$ cat src/rtl/vga_rect_fill.sv
// Rectangle-fill engine: clips a solid rgb332 rectangle to the screen and writes it
// into the frame buffer as word-packed AXI4-Lite writes with byte strobes.
//
// state | meaning
// IDLE  | cmd_ready high, waiting for a command
// SETUP | compute clipped bounds, first word address, empty check
// WRITE | AW and W offered together, each dropped after its own handshake
// RESP  | BREADY high, accumulate error, advance word/row
// DONE  | one-cycle done pulse, then back to IDLE
module vga_rect_fill #(
    parameter int PIXEL_WIDTH    = 640,
    parameter int PIXEL_HEIGHT   = 480,
    parameter int AXI_DATA_WIDTH = 32,
    parameter int AXI_ADDR_WIDTH = $clog2(PIXEL_WIDTH * PIXEL_HEIGHT)
) (
    input  logic                              clk,
    input  logic                              rst,
    input  logic                              cmd_valid,
    output logic                              cmd_ready,
    input  logic [$clog2(PIXEL_WIDTH)-1:0]    cmd_x,
    input  logic [$clog2(PIXEL_HEIGHT)-1:0]   cmd_y,
    input  logic [$clog2(PIXEL_WIDTH):0]      cmd_w,
    input  logic [$clog2(PIXEL_HEIGHT):0]     cmd_h,
    input  logic [7:0]                        cmd_color,
    output logic                              busy,
    output logic                              done,
    output logic                              err,
    output logic [AXI_ADDR_WIDTH-1:0]         axi_awaddr,
    output logic [2:0]                        axi_awprot,
    output logic                              axi_awvalid,
    input  logic                              axi_awready,
    output logic [AXI_DATA_WIDTH-1:0]         axi_wdata,
    output logic [AXI_DATA_WIDTH/8-1:0]       axi_wstrb,
    output logic                              axi_wvalid,
    input  logic                              axi_wready,
    input  logic [1:0]                        axi_bresp,
    input  logic                              axi_bvalid,
    output logic                              axi_bready,
    output logic [AXI_ADDR_WIDTH-1:0]         axi_araddr,
    output logic [2:0]                        axi_arprot,
    output logic                              axi_arvalid,
    output logic                              axi_rready
);
    localparam int XW    = $clog2(PIXEL_WIDTH);
    localparam int YW    = $clog2(PIXEL_HEIGHT);
    localparam int AW    = AXI_ADDR_WIDTH;
    localparam int BYTES = AXI_DATA_WIDTH / 8;
    localparam int LB    = $clog2(BYTES);

    typedef enum logic [2:0] {
        S_IDLE,
        S_SETUP,
        S_WRITE,
        S_RESP,
        S_DONE
    } state_t;

    state_t state_q, state_d;

    logic [XW-1:0] x0_q, x1_q, col_q, first_col_q, last_col_q;
    logic [YW-1:0] y0_q, y1_q, y_q;
    logic [XW:0]   w_q;
    logic [YW:0]   h_q;
    logic [7:0]    color_q;
    logic [AW-1:0] row_base_q;
    logic          aw_pend_q, w_pend_q, err_q;

    logic          accept;
    logic          last_word;
    logic          empty_d;
    logic [XW+1:0] x_end, x_clip;
    logic [YW+1:0] y_end, y_clip;
    logic [XW-1:0] x1_d;
    logic [YW-1:0] y1_d;
    logic [XW:0]   col_k;

    assign cmd_ready = (state_q == S_IDLE) && !rst;
    assign accept    = cmd_valid && cmd_ready;
    assign last_word = (col_q == last_col_q) && (y_q == y1_q);

    // Clipping uses two extra bits so x+w and y+h never wrap.
    always_comb begin
        x_end   = (XW+2)'(x0_q) + (XW+2)'(w_q);
        y_end   = (YW+2)'(y0_q) + (YW+2)'(h_q);
        x_clip  = (x_end > (XW+2)'(PIXEL_WIDTH))  ? (XW+2)'(PIXEL_WIDTH)  : x_end;
        y_clip  = (y_end > (YW+2)'(PIXEL_HEIGHT)) ? (YW+2)'(PIXEL_HEIGHT) : y_end;
        x1_d    = XW'(x_clip - (XW+2)'(1));
        y1_d    = YW'(y_clip - (YW+2)'(1));
        empty_d = (w_q == '0) || (h_q == '0) ||
                  ({1'b0, x0_q} >= (XW+1)'(PIXEL_WIDTH)) ||
                  ({1'b0, y0_q} >= (YW+1)'(PIXEL_HEIGHT));
    end

    always_comb begin
        state_d = state_q;
        case (state_q)
            S_IDLE:  if (accept) state_d = S_SETUP;
            S_SETUP: state_d = empty_d ? S_DONE : S_WRITE;
            S_WRITE: if (!aw_pend_q && !w_pend_q) state_d = S_RESP;
            S_RESP:  if (axi_bvalid) state_d = last_word ? S_DONE : S_WRITE;
            S_DONE:  state_d = S_IDLE;
            default: state_d = S_IDLE;
        endcase
    end

    always_ff @(posedge clk) begin
        if (rst) begin
            state_q     <= S_IDLE;
            x0_q        <= '0;
            y0_q        <= '0;
            w_q         <= '0;
            h_q         <= '0;
            color_q     <= '0;
            x1_q        <= '0;
            y1_q        <= '0;
            y_q         <= '0;
            col_q       <= '0;
            first_col_q <= '0;
            last_col_q  <= '0;
            row_base_q  <= '0;
            aw_pend_q   <= 1'b0;
            w_pend_q    <= 1'b0;
            err_q       <= 1'b0;
        end else begin
            state_q <= state_d;
            case (state_q)
                S_IDLE: begin
                    if (accept) begin
                        x0_q    <= cmd_x;
                        y0_q    <= cmd_y;
                        w_q     <= cmd_w;
                        h_q     <= cmd_h;
                        color_q <= cmd_color;
                        err_q   <= 1'b0;
                    end
                end
                S_SETUP: begin
                    x1_q        <= x1_d;
                    y1_q        <= y1_d;
                    y_q         <= y0_q;
                    col_q       <= {x0_q[XW-1:LB], LB'(0)};
                    first_col_q <= {x0_q[XW-1:LB], LB'(0)};
                    last_col_q  <= {x1_d[XW-1:LB], LB'(0)};
                    // Single multiply per command; rows after this step by adding the width.
                    row_base_q  <= AW'(y0_q) * AW'(PIXEL_WIDTH);
                    if (!empty_d) begin
                        aw_pend_q <= 1'b1;
                        w_pend_q  <= 1'b1;
                    end
                end
                S_WRITE: begin
                    if (aw_pend_q && axi_awready) aw_pend_q <= 1'b0;
                    if (w_pend_q && axi_wready)   w_pend_q  <= 1'b0;
                end
                S_RESP: begin
                    if (axi_bvalid) begin
                        err_q <= err_q | (axi_bresp != 2'b00);
                        if (!last_word) begin
                            aw_pend_q <= 1'b1;
                            w_pend_q  <= 1'b1;
                            if (col_q == last_col_q) begin
                                col_q      <= first_col_q;
                                y_q        <= y_q + YW'(1);
                                row_base_q <= row_base_q + AW'(PIXEL_WIDTH);
                            end else begin
                                col_q <= col_q + XW'(BYTES);
                            end
                        end
                    end
                end
                default: ;
            endcase
        end
    end

    always_comb begin
        axi_wstrb = '0;
        col_k     = '0;
        for (int k = 0; k < BYTES; k++) begin
            col_k        = (XW+1)'(col_q) + (XW+1)'(k);
            axi_wstrb[k] = (col_k >= {1'b0, x0_q}) && (col_k <= {1'b0, x1_q});
        end
    end

    assign axi_awaddr  = row_base_q + AW'(col_q);
    assign axi_awprot  = 3'b000;
    assign axi_awvalid = aw_pend_q;
    assign axi_wdata   = {BYTES{color_q}};
    assign axi_wvalid  = w_pend_q;
    assign axi_bready  = (state_q == S_RESP);

    assign axi_araddr  = '0;
    assign axi_arprot  = 3'b000;
    assign axi_arvalid = 1'b0;
    assign axi_rready  = 1'b0;

    assign busy = (state_q == S_SETUP) || (state_q == S_WRITE) || (state_q == S_RESP);
    assign done = (state_q == S_DONE);
    assign err  = err_q;

endmodule

$ cat config.mk
export PLATFORM = ihp-sg13g2
export DESIGN_NAME = vga_rect_fill
export DESIGN_NICKNAME = d
export VERILOG_FILES = /design/src/rtl/vga_rect_fill.sv
export SDC_FILE = /design/constraint.sdc
export NUM_CORES = 1
export LEC_CHECK = 0
export ABC_AREA = 1
export BUFFER_PORTS_ARGS = -buffer_cell sg13g2_buf_2
export CORE_MARGIN = 35
export CORE_UTILIZATION = 58
export DETAILED_ROUTE_END_ITERATION = 8
export PLACE_DENSITY = 0.83
export SLEW_MARGIN = 40
export SYNTH_ARGS = -nofsm -noshare
export SYNTH_HDL_FRONTEND = slang
export SYNTH_SLANG_ARGS = --single-unit
$ cat constraint.sdc
create_clock -name clk -period 2.7 [get_ports clk]
set_clock_uncertainty 0.2 [all_clocks]
set_input_delay 0.405 -clock clk [delete_from_list [all_inputs] [get_ports clk]]
set_output_delay 0.405 -clock clk [all_outputs]
set_load 0.01 [all_outputs]
# After elaboration in Yosys (flattened, before gate mapping)
# Index checks and enable logic that the tools add are counted.
dict set report totals {
  regBits 127
  latch_bits 0
  ramBits 0
  rom_bits 0
  elab_cells 117
  memories 0
}
dict set report op_classes {
  add_sub_neg 11
  n_mul 1
  div_mod_pow 0
  magnitude_cmp 12
  n_eq_ne 14
  shift 0
  n_mux 30
  bitwise 1
  reduce_logical 32
}
# op n
set ops {}
lappend ops {{$mux W19} 3}
lappend ops {{$mux W10} 4}
lappend ops {{$pmux W19 S2} 1}
lappend ops {{$mux W9} 4}
lappend ops {{$ge A11 B10 Y1} 3}
lappend ops {{$le A11 B10 Y1} 3}
lappend ops {{$add A10 B2 Y11 const B} 2}
lappend ops {{$pmux W10 S2} 1}
lappend ops {{$add A19 B10 Y19} 1}
lappend ops {{$add A19 B10 Y19 const B} 1}
lappend ops {{$pmux W9 S2} 1}
lappend ops {{$mux W3} 5}
lappend ops {{$ne A2 B2 Y1 const B} 7}
lappend ops {{$add A10 B11 Y12} 1}
lappend ops {{$gt A12 B10 Y1 const B} 1}
lappend ops {{$mul A9 B3 Y12 const B} 1}
lappend ops {{$pmux W3 S4} 1}
lappend ops {{$add A10 B1 Y11 const B} 1}
lappend ops {{$add A9 B10 Y11} 1}
lappend ops {{$gt A11 B9 Y1 const B} 1}
lappend ops {{$logic_not A11 Y1} 1}
lappend ops {{$add A10 B3 Y10 const B} 1}
lappend ops {{$eq A10 B10 Y1} 1}
lappend ops {{$ge A10 B10 Y1} 1}
lappend ops {{other kinds (26)} 54}

# Logic depth before layout (Yosys ltp)
# Gate-level depths: netlist of run 1.
dict set report depth {
  depth_word 6
  depth_mapped 21
  mapped_depth_nobuf 20
}

# Least setup slack after synthesis of run 1
# OpenSTA, ideal clock, no wires.
dict set report synth_path {
  path_kind {register to output}
  from {register col_q[8]}
  to {output axi_awaddr[18]}
  arrival_time_ps 1398
  t_required_ps 2095
  setup_slack_ps 697
  stages_incl_launch_ff 14
  path_buffers 1
  cell_sequence {dfrbpq_1 -> buf_2 -> inv_1 -> nand2_1 -> a21oi_1 -> o21ai_1 -> nand2_1 -> nor3_1 -> nand2_1 -> nor2_1 -> nand2_1 -> nor2_1 -> nand2_1 -> xnor2_1}
}
dict set report synth_via {
  elab_chain_cells 1
}
# element line
set synth_lines {}
lappend synth_lines {{start, declared} 60} ;# logic [XW-1:0] x0_q, x1_q, col_q, first_col_q, last_col_q;
lappend synth_lines {{start signal, assigned} 141} ;# col_q <= {x0_q[XW-1:LB], LB'(0)};
lappend synth_lines {{start signal, assigned} 162} ;# col_q <= first_col_q;
lappend synth_lines {{start signal, assigned} 166} ;# col_q <= col_q + XW'(BYTES);
lappend synth_lines {{$add A19 B10 Y19} 185} ;# assign axi_awaddr = row_base_q + AW'(col_q);
lappend synth_lines {{end, declared} 28} ;# output logic [AXI_ADDR_WIDTH-1:0] axi_awaddr,
# No other way between the ends.

# Worst setup path in the final report of run 1
# Ends and elaborated chain as after synthesis.

==> results.md, run 1 <==
* Failing checks: max-fanout violations
* Final WL at 30.8 mm
* Measured slew at the worst slew-check pin at 369 ps
* Reg2Reg Depth at 16
* Combinational share of power at 37.2%
* Max-cap violations at 0
* Worst-skew pair later-pin latency at 300 ps
* Delay-heaviest family, CP: simple AND/OR/NAND/NOR gates
* Largest net degree at the start of global routing at 17
* Die ar. at 50900 um2
* # port buffers at 115
* Initial Util at 59.9%
* Sw frac at 33.6%
* Finish-stage setup viols at 0
* Finished layout cell area at 16200 um2
* Max-fanout violation count at 1
* Yosys reg bits at 110
* Status: complete, but fails checks
* Synth warn at 1
* Cell Rows at 40
* RSZ-0062 raised after global routing: no
* Post-detail-place hpwl at 25.8 mm
* Post-route ant nets at 0
* Category of the worst setup path launch point: register
* CTS tree: built
* Tmin final at 2470 ps
* CP arrival at 1870 ps
* Count leader, synth: inv_1
* Clock sink count at 110
* Tapcells at 0
* Antenna fix cells at 0
* WL Metal3 at 15.1 mm
* Metal2 WL at 14.7 mm
* Leak pwr at 526 nW
* Final period util at 91.6%
* CTS max path bufs at 2
* Core region area at 23400 um2
* Syn_area_per_cell at 12.6 um2
* Reg clk slew, reported paths at 30 ps
* Max-slew headroom at 85.3%
* Required time worst endpoint at 2100 ps
* Root Driver: buf_8
* Syn Std Cell Area at 14000 um2
* Die W at 226 um
* DIE HEIGHT at 226 um
* Nets@finish at 1380
* DR DRC count at 0
* Initial antenna violation count at 0
* CP Capture Type: primary output
* Io pins at 145
* Power Internal at 4.75 mW
* DR vias/cell at 5.52
* Slowest CP cell: dfrbpq_2
* GRT Overall Usage at 7.90%
* Cell taking the most area after synthesis: dfrbpq_1
* CTS Buf Count at 17
* Fin util at 69.3%
* Min-delay worst type: input pin to register
* Proportion of layout cells with a drive suffix above 1 at 12.6%
* Seq pwr share at 44.0%
* Max VDD drop at 12.7 mV
* Synth top area share at 38.4%
* CP bufs+invs at 3
* Post-synthesis to final-layout area growth at 15.7%
* Synth top area cells: dfrbpq_1 (38%), o21ai_1 (8.4%), a21oi_1 (7.9%)
* Htree depth at 4
* CP Class: register to primary output
* Biggest cell delay along the critical path at 230 ps
* Crit path max fanout at 8
* Clock power frac at 18.8%
* Via count at 7315
* First-pass GRT wire length at 46.6 mm
* Most common cell on crit path: nand2_1
* Setup_tns at 0 ps
* Max Clk Rate at 405 MHz
* Metal4 wire length at 944 um
* Synth cell types at 35
* Register area share after synthesis at 38.4%
* Synth Flop Type: dfrbpq_1
* Placer congestion estimate at 0.595
* Initial DRC count at 434
* Final worst-path setup slack at 228 ps
* Placed instance area at 15500 um2
* Hold path depth at 2
* Global route total overflow at 0
* Overall Power at 7.16 mW
* DRT Pass-1 Iters at 5
* Vias in the first global route at 7279
* Routed wire per std cell at 23.3 um
* Critical Path Stages at 14
* Pwr per Cell Area at 441 nW/um2
* Fin. max-slew vios at 0
* Mapped Cells at 1113
* CP Cell Sequence: inv_1, nand2_1, a21oi_1, o21ai_1, buf_2, nand2_2, nor3_2, nand2_1, nor2_1, nand2_1, nor2_1, nand2_1, xnor2_1, buf_2
* FF-to-FF setup slack at 380 ps
* Net switching power at 2.41 mW
* Hold_buf cts at 0
* Most frequent cells after synthesis: inv_1 (150), nand2_1 (137), o21ai_1 (130), a21oi_1 (122), dfrbpq_1 (110)
* Final Hold Fails at 0
* Dpl ws at 358 ps
-- layout by cell type, fill, tap and decap left out, types with 3 or more instances in the layout --
cell type    n
inv_1      152
nand2_1    136
o21ai_1    130
a21oi_1    122
buf_2      118
tiehi      110
dfrbpq_1   109
nor2_1     102
buf_1       56
nand3_1     46
xor2_1      34
xnor2_1     31
tielo       29
nor3_1      19
nand2_2     18
buf_16      16
a22oi_1     14
nor2b_1     13
a221oi_1    13
nand2b_1    10
and2_1       8
nor4_1       7
inv_2        4
nand4_1      4
nand2b_2     4
a21o_1       3
nand3b_1     3
-- stage by stage --
stage,hold slack [ps],std cells
2_1_floorplan,69.7,1250
3_3_place_gp,85.8,1304
3_5_place_dp,87.0,1304
4_1_cts,43.0,1323
5_1_grt,34.2,1324
6_report,67.5,1324
-- kinds of logic (layout without fill, tap and decap cells) --
kind of cell           count (synthesis)  count (layout)  share of synthesized area (%)
flip-flops                           110             110                           38.4
AND/OR/NAND/NOR                      379             379                           22.1
AO/OA/AOI/OAI                        283             283                           19.1
other                                  2             139                          0.103
buffers and inverters                274             348                           13.5
XOR/XNOR                              65              65                           6.72
-- worst paths after layout --
kind	from	end
setup / recovery	col_q[8]	axi_awaddr[18]
hold / removal	rst	axi_wvalid
setup reg to reg	col_q[5]	y_q[8]
hold reg to reg	first_col_q[2]	first_col_q[2]
-- repair_timing --
action / 4_1_cts / 5_1_grt
resized for setup: 0 / 3
setup buffers: 0 / 1
setup endpoints to repair: 0 / 2
-- per-layer routing --
metal | GRT usage, % | share of wire, % | up-vias
Metal1 | - | - | 3906
Metal2 | 17.5 | 48 | 3241
Metal3 | 14.2 | 49 | 166
Metal4 | 0.134 | 3.1 | 2
Metal5 | 0 | 0.032 | -
-- power by group through the flow --
stage                     Sequential [mW]  Combinational, mW  Clock [mW]
after floorplan                      3.01               2.07           0
after global placement               3.14               2.60           0
after detailed placement             3.16               2.64           0
after CTS                            3.14               2.66        1.37
after global routing                 3.19               2.98        1.42
final                                3.15               2.66        1.34
-- cell type report --
cell class	instances	area, um2
tie	139	1010
clock inverter	2	10.9
fill	1225	7210
inverter	155	856
multi-input combinational	727	6740
timing repair buffer	174	1480
clock buffer	17	749
sequential	110	5390
-- state kept, by name (all words and copies together), names as in the netlist --
signal and cells:
row_base_q 12, state_q 3, x0_q 10, y1_q 9
x1_q 10, color_q 8, err 1, col_q 8
y0_q 9, axi_wvalid 1, h_q 10, first_col_q 8
y_q 9, axi_awvalid 1, w_q 11
(Power assumes the default switching activity.)
==> run 2, diff against run 1 <==
==> constraint.sdc (replaced) <==
create_clock -name clk -period 2.4 [get_ports clk]
set_clock_uncertainty 0.2 [all_clocks]
set_input_delay 0.36 -clock clk [delete_from_list [all_inputs] [get_ports clk]]
set_output_delay 0.36 -clock clk [all_outputs]
set_load 0.01 [all_outputs]
==> run 2 against run 1 <==
Compared with the run above: the run still ends with max-fanout violations unresolved; global-route usage up 0.13 points; critical path depth up 3; clock-buffer cell count unchanged; via count up 1.6%; combinational power up 17%; utilization up 1.0 points; die area unchanged; cell area up 1.5%; hold slack worse by 36 ps; non-clock buffer count up 23; clock power up 13%; highest routed layer unchanged.
==> results.md, run 2 (synthesis gave the netlist of run 1 again) <==
* Max-fanout violation count at 1
* Finish-stage setup viols at 0
* Htree depth at 4
* Category of the worst setup path launch point: register
* Most frequent cells in the layout: inv_1 (147), nand2_1 (133), o21ai_1 (130)
* Final period util at 94.8%
* CP arrival at 1720 ps
* Initial antenna violation count at 0
* Crit path max fanout at 4
* Initial DRC count at 381
* CTS tree: built
* Worst-skew pair later-pin latency at 300 ps
* Reg clk slew, reported paths at 30 ps
* First-pass GRT wire length at 47.5 mm
* Largest regs: row_base_q: 12 flops, w_q: 11 flops
* Post-route ant nets at 0
* CTS max path bufs at 2
* Vias in the first global route at 7254
* Final Hold Fails at 0
* Tmin final at 2280 ps
* Placer congestion estimate at 0.590
* # fillers at 1206
* Area of the multi-input gates at 6780 um2
* Proportion of layout cells with a drive suffix above 1 at 13.6%
* Clock sink count at 110
* Routed wire per std cell at 23.4 um
* Die W at 226 um
* Core region area at 23400 um2
* CTS Buf Count at 17
* Post-synthesis to final-layout area growth at 17.4%
* GRT Overall Usage at 8.03%
* Metal4 wire length at 1.32 mm
* Required time worst endpoint at 1840 ps
* DIE HEIGHT at 226 um
* Global route total overflow at 0
* DR DRC count at 0
* Max-slew headroom at 88.5%
* Failing checks: max-fanout violations
* Most common cell after layout, fill and taps aside: inv_1
* CP Capture Type: primary output
* Register area at 5400 um2
* CP Class: register to primary output
* Leak pwr at 516 nW
* Initial Util at 59.9%
* Max-cap violations at 0
* Largest register FFs at 12
* Max VDD drop at 8.19 mV
* Tapcells at 0
* Measured slew at the worst slew-check pin at 288 ps
* WL Metal3 at 15.2 mm
* Nets@finish at 1403
* Top reg by flops: row_base_q
* Min-delay worst type: input pin to register
* Status: complete, but fails checks
* Die ar. at 50900 um2
* Via count at 7434
* Max Clk Rate at 439 MHz
* Metal2 WL at 14.9 mm
* DR vias/cell at 5.52
* Largest net degree at the start of global routing at 17
* Io pins at 145
* Pwr per Cell Area at 494 nW/um2
* Cell Rows at 40
* Final WL at 31.5 mm
* Antenna fix cells at 0
* Hold_ws at 31.5 ps
* Fin. max-slew vios at 0
* Hold_buf cts at 0
* DRT Pass-1 Iters at 5
* Root Driver: buf_8
* Post-detail-place hpwl at 26.1 mm
* Setup_tns at 0 ps
* # port buffers at 115
[run 2: worst max-delay path: stages, from the launching register on]
cell	delay (ps)
dfrbpq_2	210
inv_4	40
nand2_2	40
a21oi_2	70
o21ai_1	90
buf_2	120
buf_8	80
buf_1	60
buf_1	60
buf_1	60
buf_1	70
buf_1	70
buf_1	60
buf_1	60
buf_1	60
buf_1	70
xnor2_1	90
buf_2	110
[run 2: path summary, 6_finish.rpt]
kind / from / end / slack [ps] / cells past startpoint
worst max-delay path: col_q[8] / axi_awaddr[10] / 120 / 17
worst min-delay path: rst / axi_awvalid / 30 / 2
worst max register to register: y0_q[1] / y1_q[8] / 240 / 19
worst min register to register: first_col_q[4] / first_col_q[4] / 90 / 2
[run 2: what timing repair did]
item                                    in CTS  in global routing
endpoints found under the setup margin       2                 10
hold endpoints to repair                     0                  0
gates resized for setup                      6                 15
setup buffers                               14                  1
pin swaps                                    1                  2
[run 2: final cells by class]
| class | count | area share, % |
|---|---|---|
| tie | 139 | 6.12 |
| inverter | 155 | 5.28 |
| multi-input combinational | 727 | 41.1 |
| clock inverter | 2 | 0.0661 |
| timing repair buffer | 197 | 10.1 |
| clock buffer | 17 | 4.55 |
| sequential | 110 | 32.8 |
[run 2: power by group]
part	total [mW]	switching (mW)	internal (mW)
Sequential	3.50	0.311	3.19
Combinational	3.12	1.93	1.19
Clock	1.51	0.511	1.00
Total	8.14	2.76	5.38
[run 2: metal layers]
metal / share of wire (%) / vias up / GRT usage, %
Metal5: 0.086 / - / 0
Metal4: 4.2 / 3 / 0.251
Metal3: 48 / 210 / 14.1
Metal2: 47 / 3272 / 18.2
Metal1: - / 3949 / -
[run 2: per-stage QoR]
stage                     utilization [%]  instances  power [mW]  instance area, um2  worst slack [ps]
final                                70.3       1347        8.14               16500               125
after global routing                 70.3       1347        8.63               16500             -49.5
after CTS                            70.0       1348        8.13               16400              7.67
after detailed placement             66.3       1316        6.56               15500               172
after global placement               66.3       1316        6.47               15500               241
after floorplan                         -       1250        5.72               15000               442
==> run 3, diff against run 2 <==
--- a/config.mk
+++ b/config.mk
@@ -5,12 +5,11 @@
 export SDC_FILE = /design/constraint.sdc
 export NUM_CORES = 1
 export LEC_CHECK = 0
-export ABC_AREA = 1
 export BUFFER_PORTS_ARGS = -buffer_cell sg13g2_buf_2
-export CORE_MARGIN = 35
-export CORE_UTILIZATION = 58
+export CORE_MARGIN = 24
+export CORE_UTILIZATION = 60
 export DETAILED_ROUTE_END_ITERATION = 8
-export PLACE_DENSITY = 0.83
+export PLACE_DENSITY = 0.84
 export SLEW_MARGIN = 40
 export SYNTH_ARGS = -nofsm -noshare
 export SYNTH_HDL_FRONTEND = slang
==> run 3 against run 2 <==
Compared with the run above: the run still ends with max-fanout violations unresolved; final cell count grew 13%; largest cell class unchanged; critical endpoint is now axi_wstrb[0]; largest power group unchanged; wire length is 18% higher; total power grew 0.55%; global-route usage up 2.8 points; via count grew 24%.
==> results.md, run 3 <==
* Reg clk slew, reported paths at 30 ps
* DRT Pass-1 Iters at 4
* Min-delay src: cmd_y[0]
* DR DRC count at 0
* Largest regs: row_base_q: 12 flops, w_q: 11 flops
* Final Hold Fails at 0
* Synth top area share at 32.9%
* Most frequent cells in the layout: nand2_1 (171), o21ai_1 (156), buf_2 (125)
* Io pins at 145
* Root Driver: buf_8
* Yosys reg bits at 110
* CP Class: register to primary output
* Largest register FFs at 12
* Global route total overflow at 0
* Status: complete, but fails checks
* Category of the worst setup path launch point: register
* Cell taking the most area after synthesis: dfrbpq_1
* Final worst-path setup slack at 109 ps
* Tmin final at 2290 ps
* CP Capture Type: primary output
* Crit path max fanout at 5
* Clock power frac at 18.8%
* Routed wire per std cell at 24.5 um
* Initial antenna violation count at 0
* Seq pwr share at 40.6%
* Post-detail-place hpwl at 29.5 mm
* Final period util at 95.5%
* Worst Hold End: y0_q[0]
* Tapcells at 0
* Mapped Cells at 1292
* Max-slew headroom at 79.8%
* Failing checks: max-fanout violations
* Antenna fix cells at 0
* CP arrival at 1730 ps
* Synth warn at 1
* Measured slew at the worst slew-check pin at 507 ps
* Area of the multi-input gates at 9300 um2
* Max-cap violations at 0
* Hold path depth at 3
* Number of non-filler instances in the completed layout at 1519
* Most frequent cells after synthesis: nand2_1 (172), buf_1 (160), o21ai_1 (156), dfrbpq_1 (110), a21oi_1 (89)
* Die ar. at 45500 um2
* Fin. max-slew vios at 0
* Via count at 9190
* Register area at 5400 um2
* Synth top area cells: dfrbpq_1 (33%), o21ai_1 (8.6%), nand2_1 (7.6%)
* Count leader, synth: nand2_1
* Synth cell types at 36
* Vias in the first global route at 8971
* Most common cell after layout, fill and taps aside: nand2_1
* Post-synthesis to final-layout area growth at 15.5%
* Dpl ws at 11.6 ps
* DIE HEIGHT at 213 um
* Proportion of layout cells with a drive suffix above 1 at 10.6%
* CTS Buf Count at 17
* Placer congestion estimate at 0.588
* Syn_area_per_cell at 12.7 um2
* Required time worst endpoint at 1840 ps
* Syn Std Cell Area at 16400 um2
* Max-fanout violation count at 1
* First-pass GRT wire length at 57.9 mm
* Core region area at 26800 um2
* Nets@finish at 1575
* FF-to-FF setup slack at 180 ps
* Post-route ant nets at 0
* Reg2Reg Depth at 13
* Synth Flop Type: dfrbpq_1
* Cell Rows at 43
* Largest net degree at the start of global routing at 17
* CTS tree: built
* Htree depth at 4
* # port buffers at 115
* Leak pwr at 591 nW
* Sw frac at 34.8%
* Setup_tns at 0 ps
* Register area share after synthesis at 32.9%
* Initial DRC count at 544
* Placed cells at 1474
* Worst-skew pair later-pin latency at 300 ps
* Min-delay worst type: input pin to register
* Overall Power at 8.18 mW
* Clock sink count at 110
* CTS max path bufs at 2
* Pwr per Cell Area at 432 nW/um2
* Power Internal at 5.34 mW
* # fillers at 1357
* Max Clk Rate at 437 MHz
* R2R Path End: x1_q[7]
* Final WL at 37.2 mm
* Top reg by flops: row_base_q
* GRT Overall Usage at 10.8%
* Net switching power at 2.84 mW
* Hold_ws at 23.9 ps
* DR vias/cell at 6.05
* Combinational share of power at 40.6%
* Reg-to-reg startpoint: x0_q[1]
* Die W at 213 um
* Finish-stage setup viols at 0
* Initial Util at 61.1%
* Max VDD drop at 12.3 mV
-- run 3: cell count changes after synthesis, moves of 21 or more --
cell and delta:
a21o_1 +44, a21oi_1 -33, and2_1 +25, buf_1 +65, inv_1 -99, nand2_1 +35
nand2b_1 +23, nor3_1 +39, o21ai_1 +26, xnor2_1 +21
-- run 3: final cells by class --
cell class | instances | area share (%)
Sequential cell | 110 | 28.5
Timing Repair Buffer | 251 | 11.5
Inverter | 51 | 1.49
Clock inverter | 2 | 0.0575
Tie cell | 139 | 5.33
Clock buffer | 17 | 3.96
Multi-Input combinational cell | 949 | 49.1
-- run 3: critical path, stage by stage (launching register included) --
cell and delay [ps]:
dfrbpq_1 210, buf_2 130, inv_2 60, o21ai_1 70
a21oi_2 110, o21ai_1 90, a221oi_1 200, buf_1 120
nor2_1 30, o21ai_1 90, a21oi_1 90, a21oi_1 110
buf_2 120
-- run 3: worst max-delay path by stage --
stage | start | end | slack, ps | cells past startpoint
floorplan | col_q[7] | axi_awaddr[18] | 420 | 10
global placement | x0_q[0] | x1_q[1] | 200 | 10
detailed placement | x0_q[0] | x1_q[7] | 10 | 10
CTS | x0_q[2] | axi_wstrb[0] | 10 | 11
global route | x0_q[2] | axi_wstrb[0] | -10 | 12
finish | x0_q[2] | axi_wstrb[0] | 110 | 12
-- run 3: cells by family (layout without fill, tap and decap cells) --
group | Yosys count | in the layout | share of synthesized area, %
simple gates | 505 | 505 | 26.2
compound gates | 351 | 351 | 21.9
other cells | 2 | 139 | 0.0886
xor+xnor | 81 | 81 | 7.17
buf+inv | 231 | 321 | 10.5
mux | 12 | 12 | 1.33
flops | 110 | 110 | 32.9
-- run 3: through the flow --
step / area, um2 / utilization, %
2_1_floorplan: 17400 / -
3_3_place_gp: 17800 / 66.3
3_5_place_dp: 17800 / 66.3
4_1_cts: 18800 / 70.1
5_1_grt: 18900 / 70.5
6_report: 18900 / 70.5
-- run 3: what timing repair did --
action / in CTS / in global routing
setup endpoints to repair: 3 / 23
hold endpoints to repair: 15 / 0
hold buffers: 15 / 0
setup buffers: 2 / 9
gates resized for setup: 2 / 13
pin swaps: 1 / 5
-- run 3: routing by layer --
layer	up-vias	wire length, um	track usage, %
Metal1	4730	-	-
Metal4	6	1470	0.264
Metal3	299	18300	18.7
Metal2	4155	17300	24.9
Metal5	-	37	0
-- run 3: power by group through the flow --
stage / combinational [mW] / sequential, mW / clock [mW]
finish: 3.32 / 3.32 / 1.54
global route: 3.68 / 3.36 / 1.62
CTS: 3.24 / 3.31 / 1.56
detailed placement: 3.18 / 3.33 / 0
global placement: 3.11 / 3.32 / 0
floorplan: 2.55 / 3.15 / 0
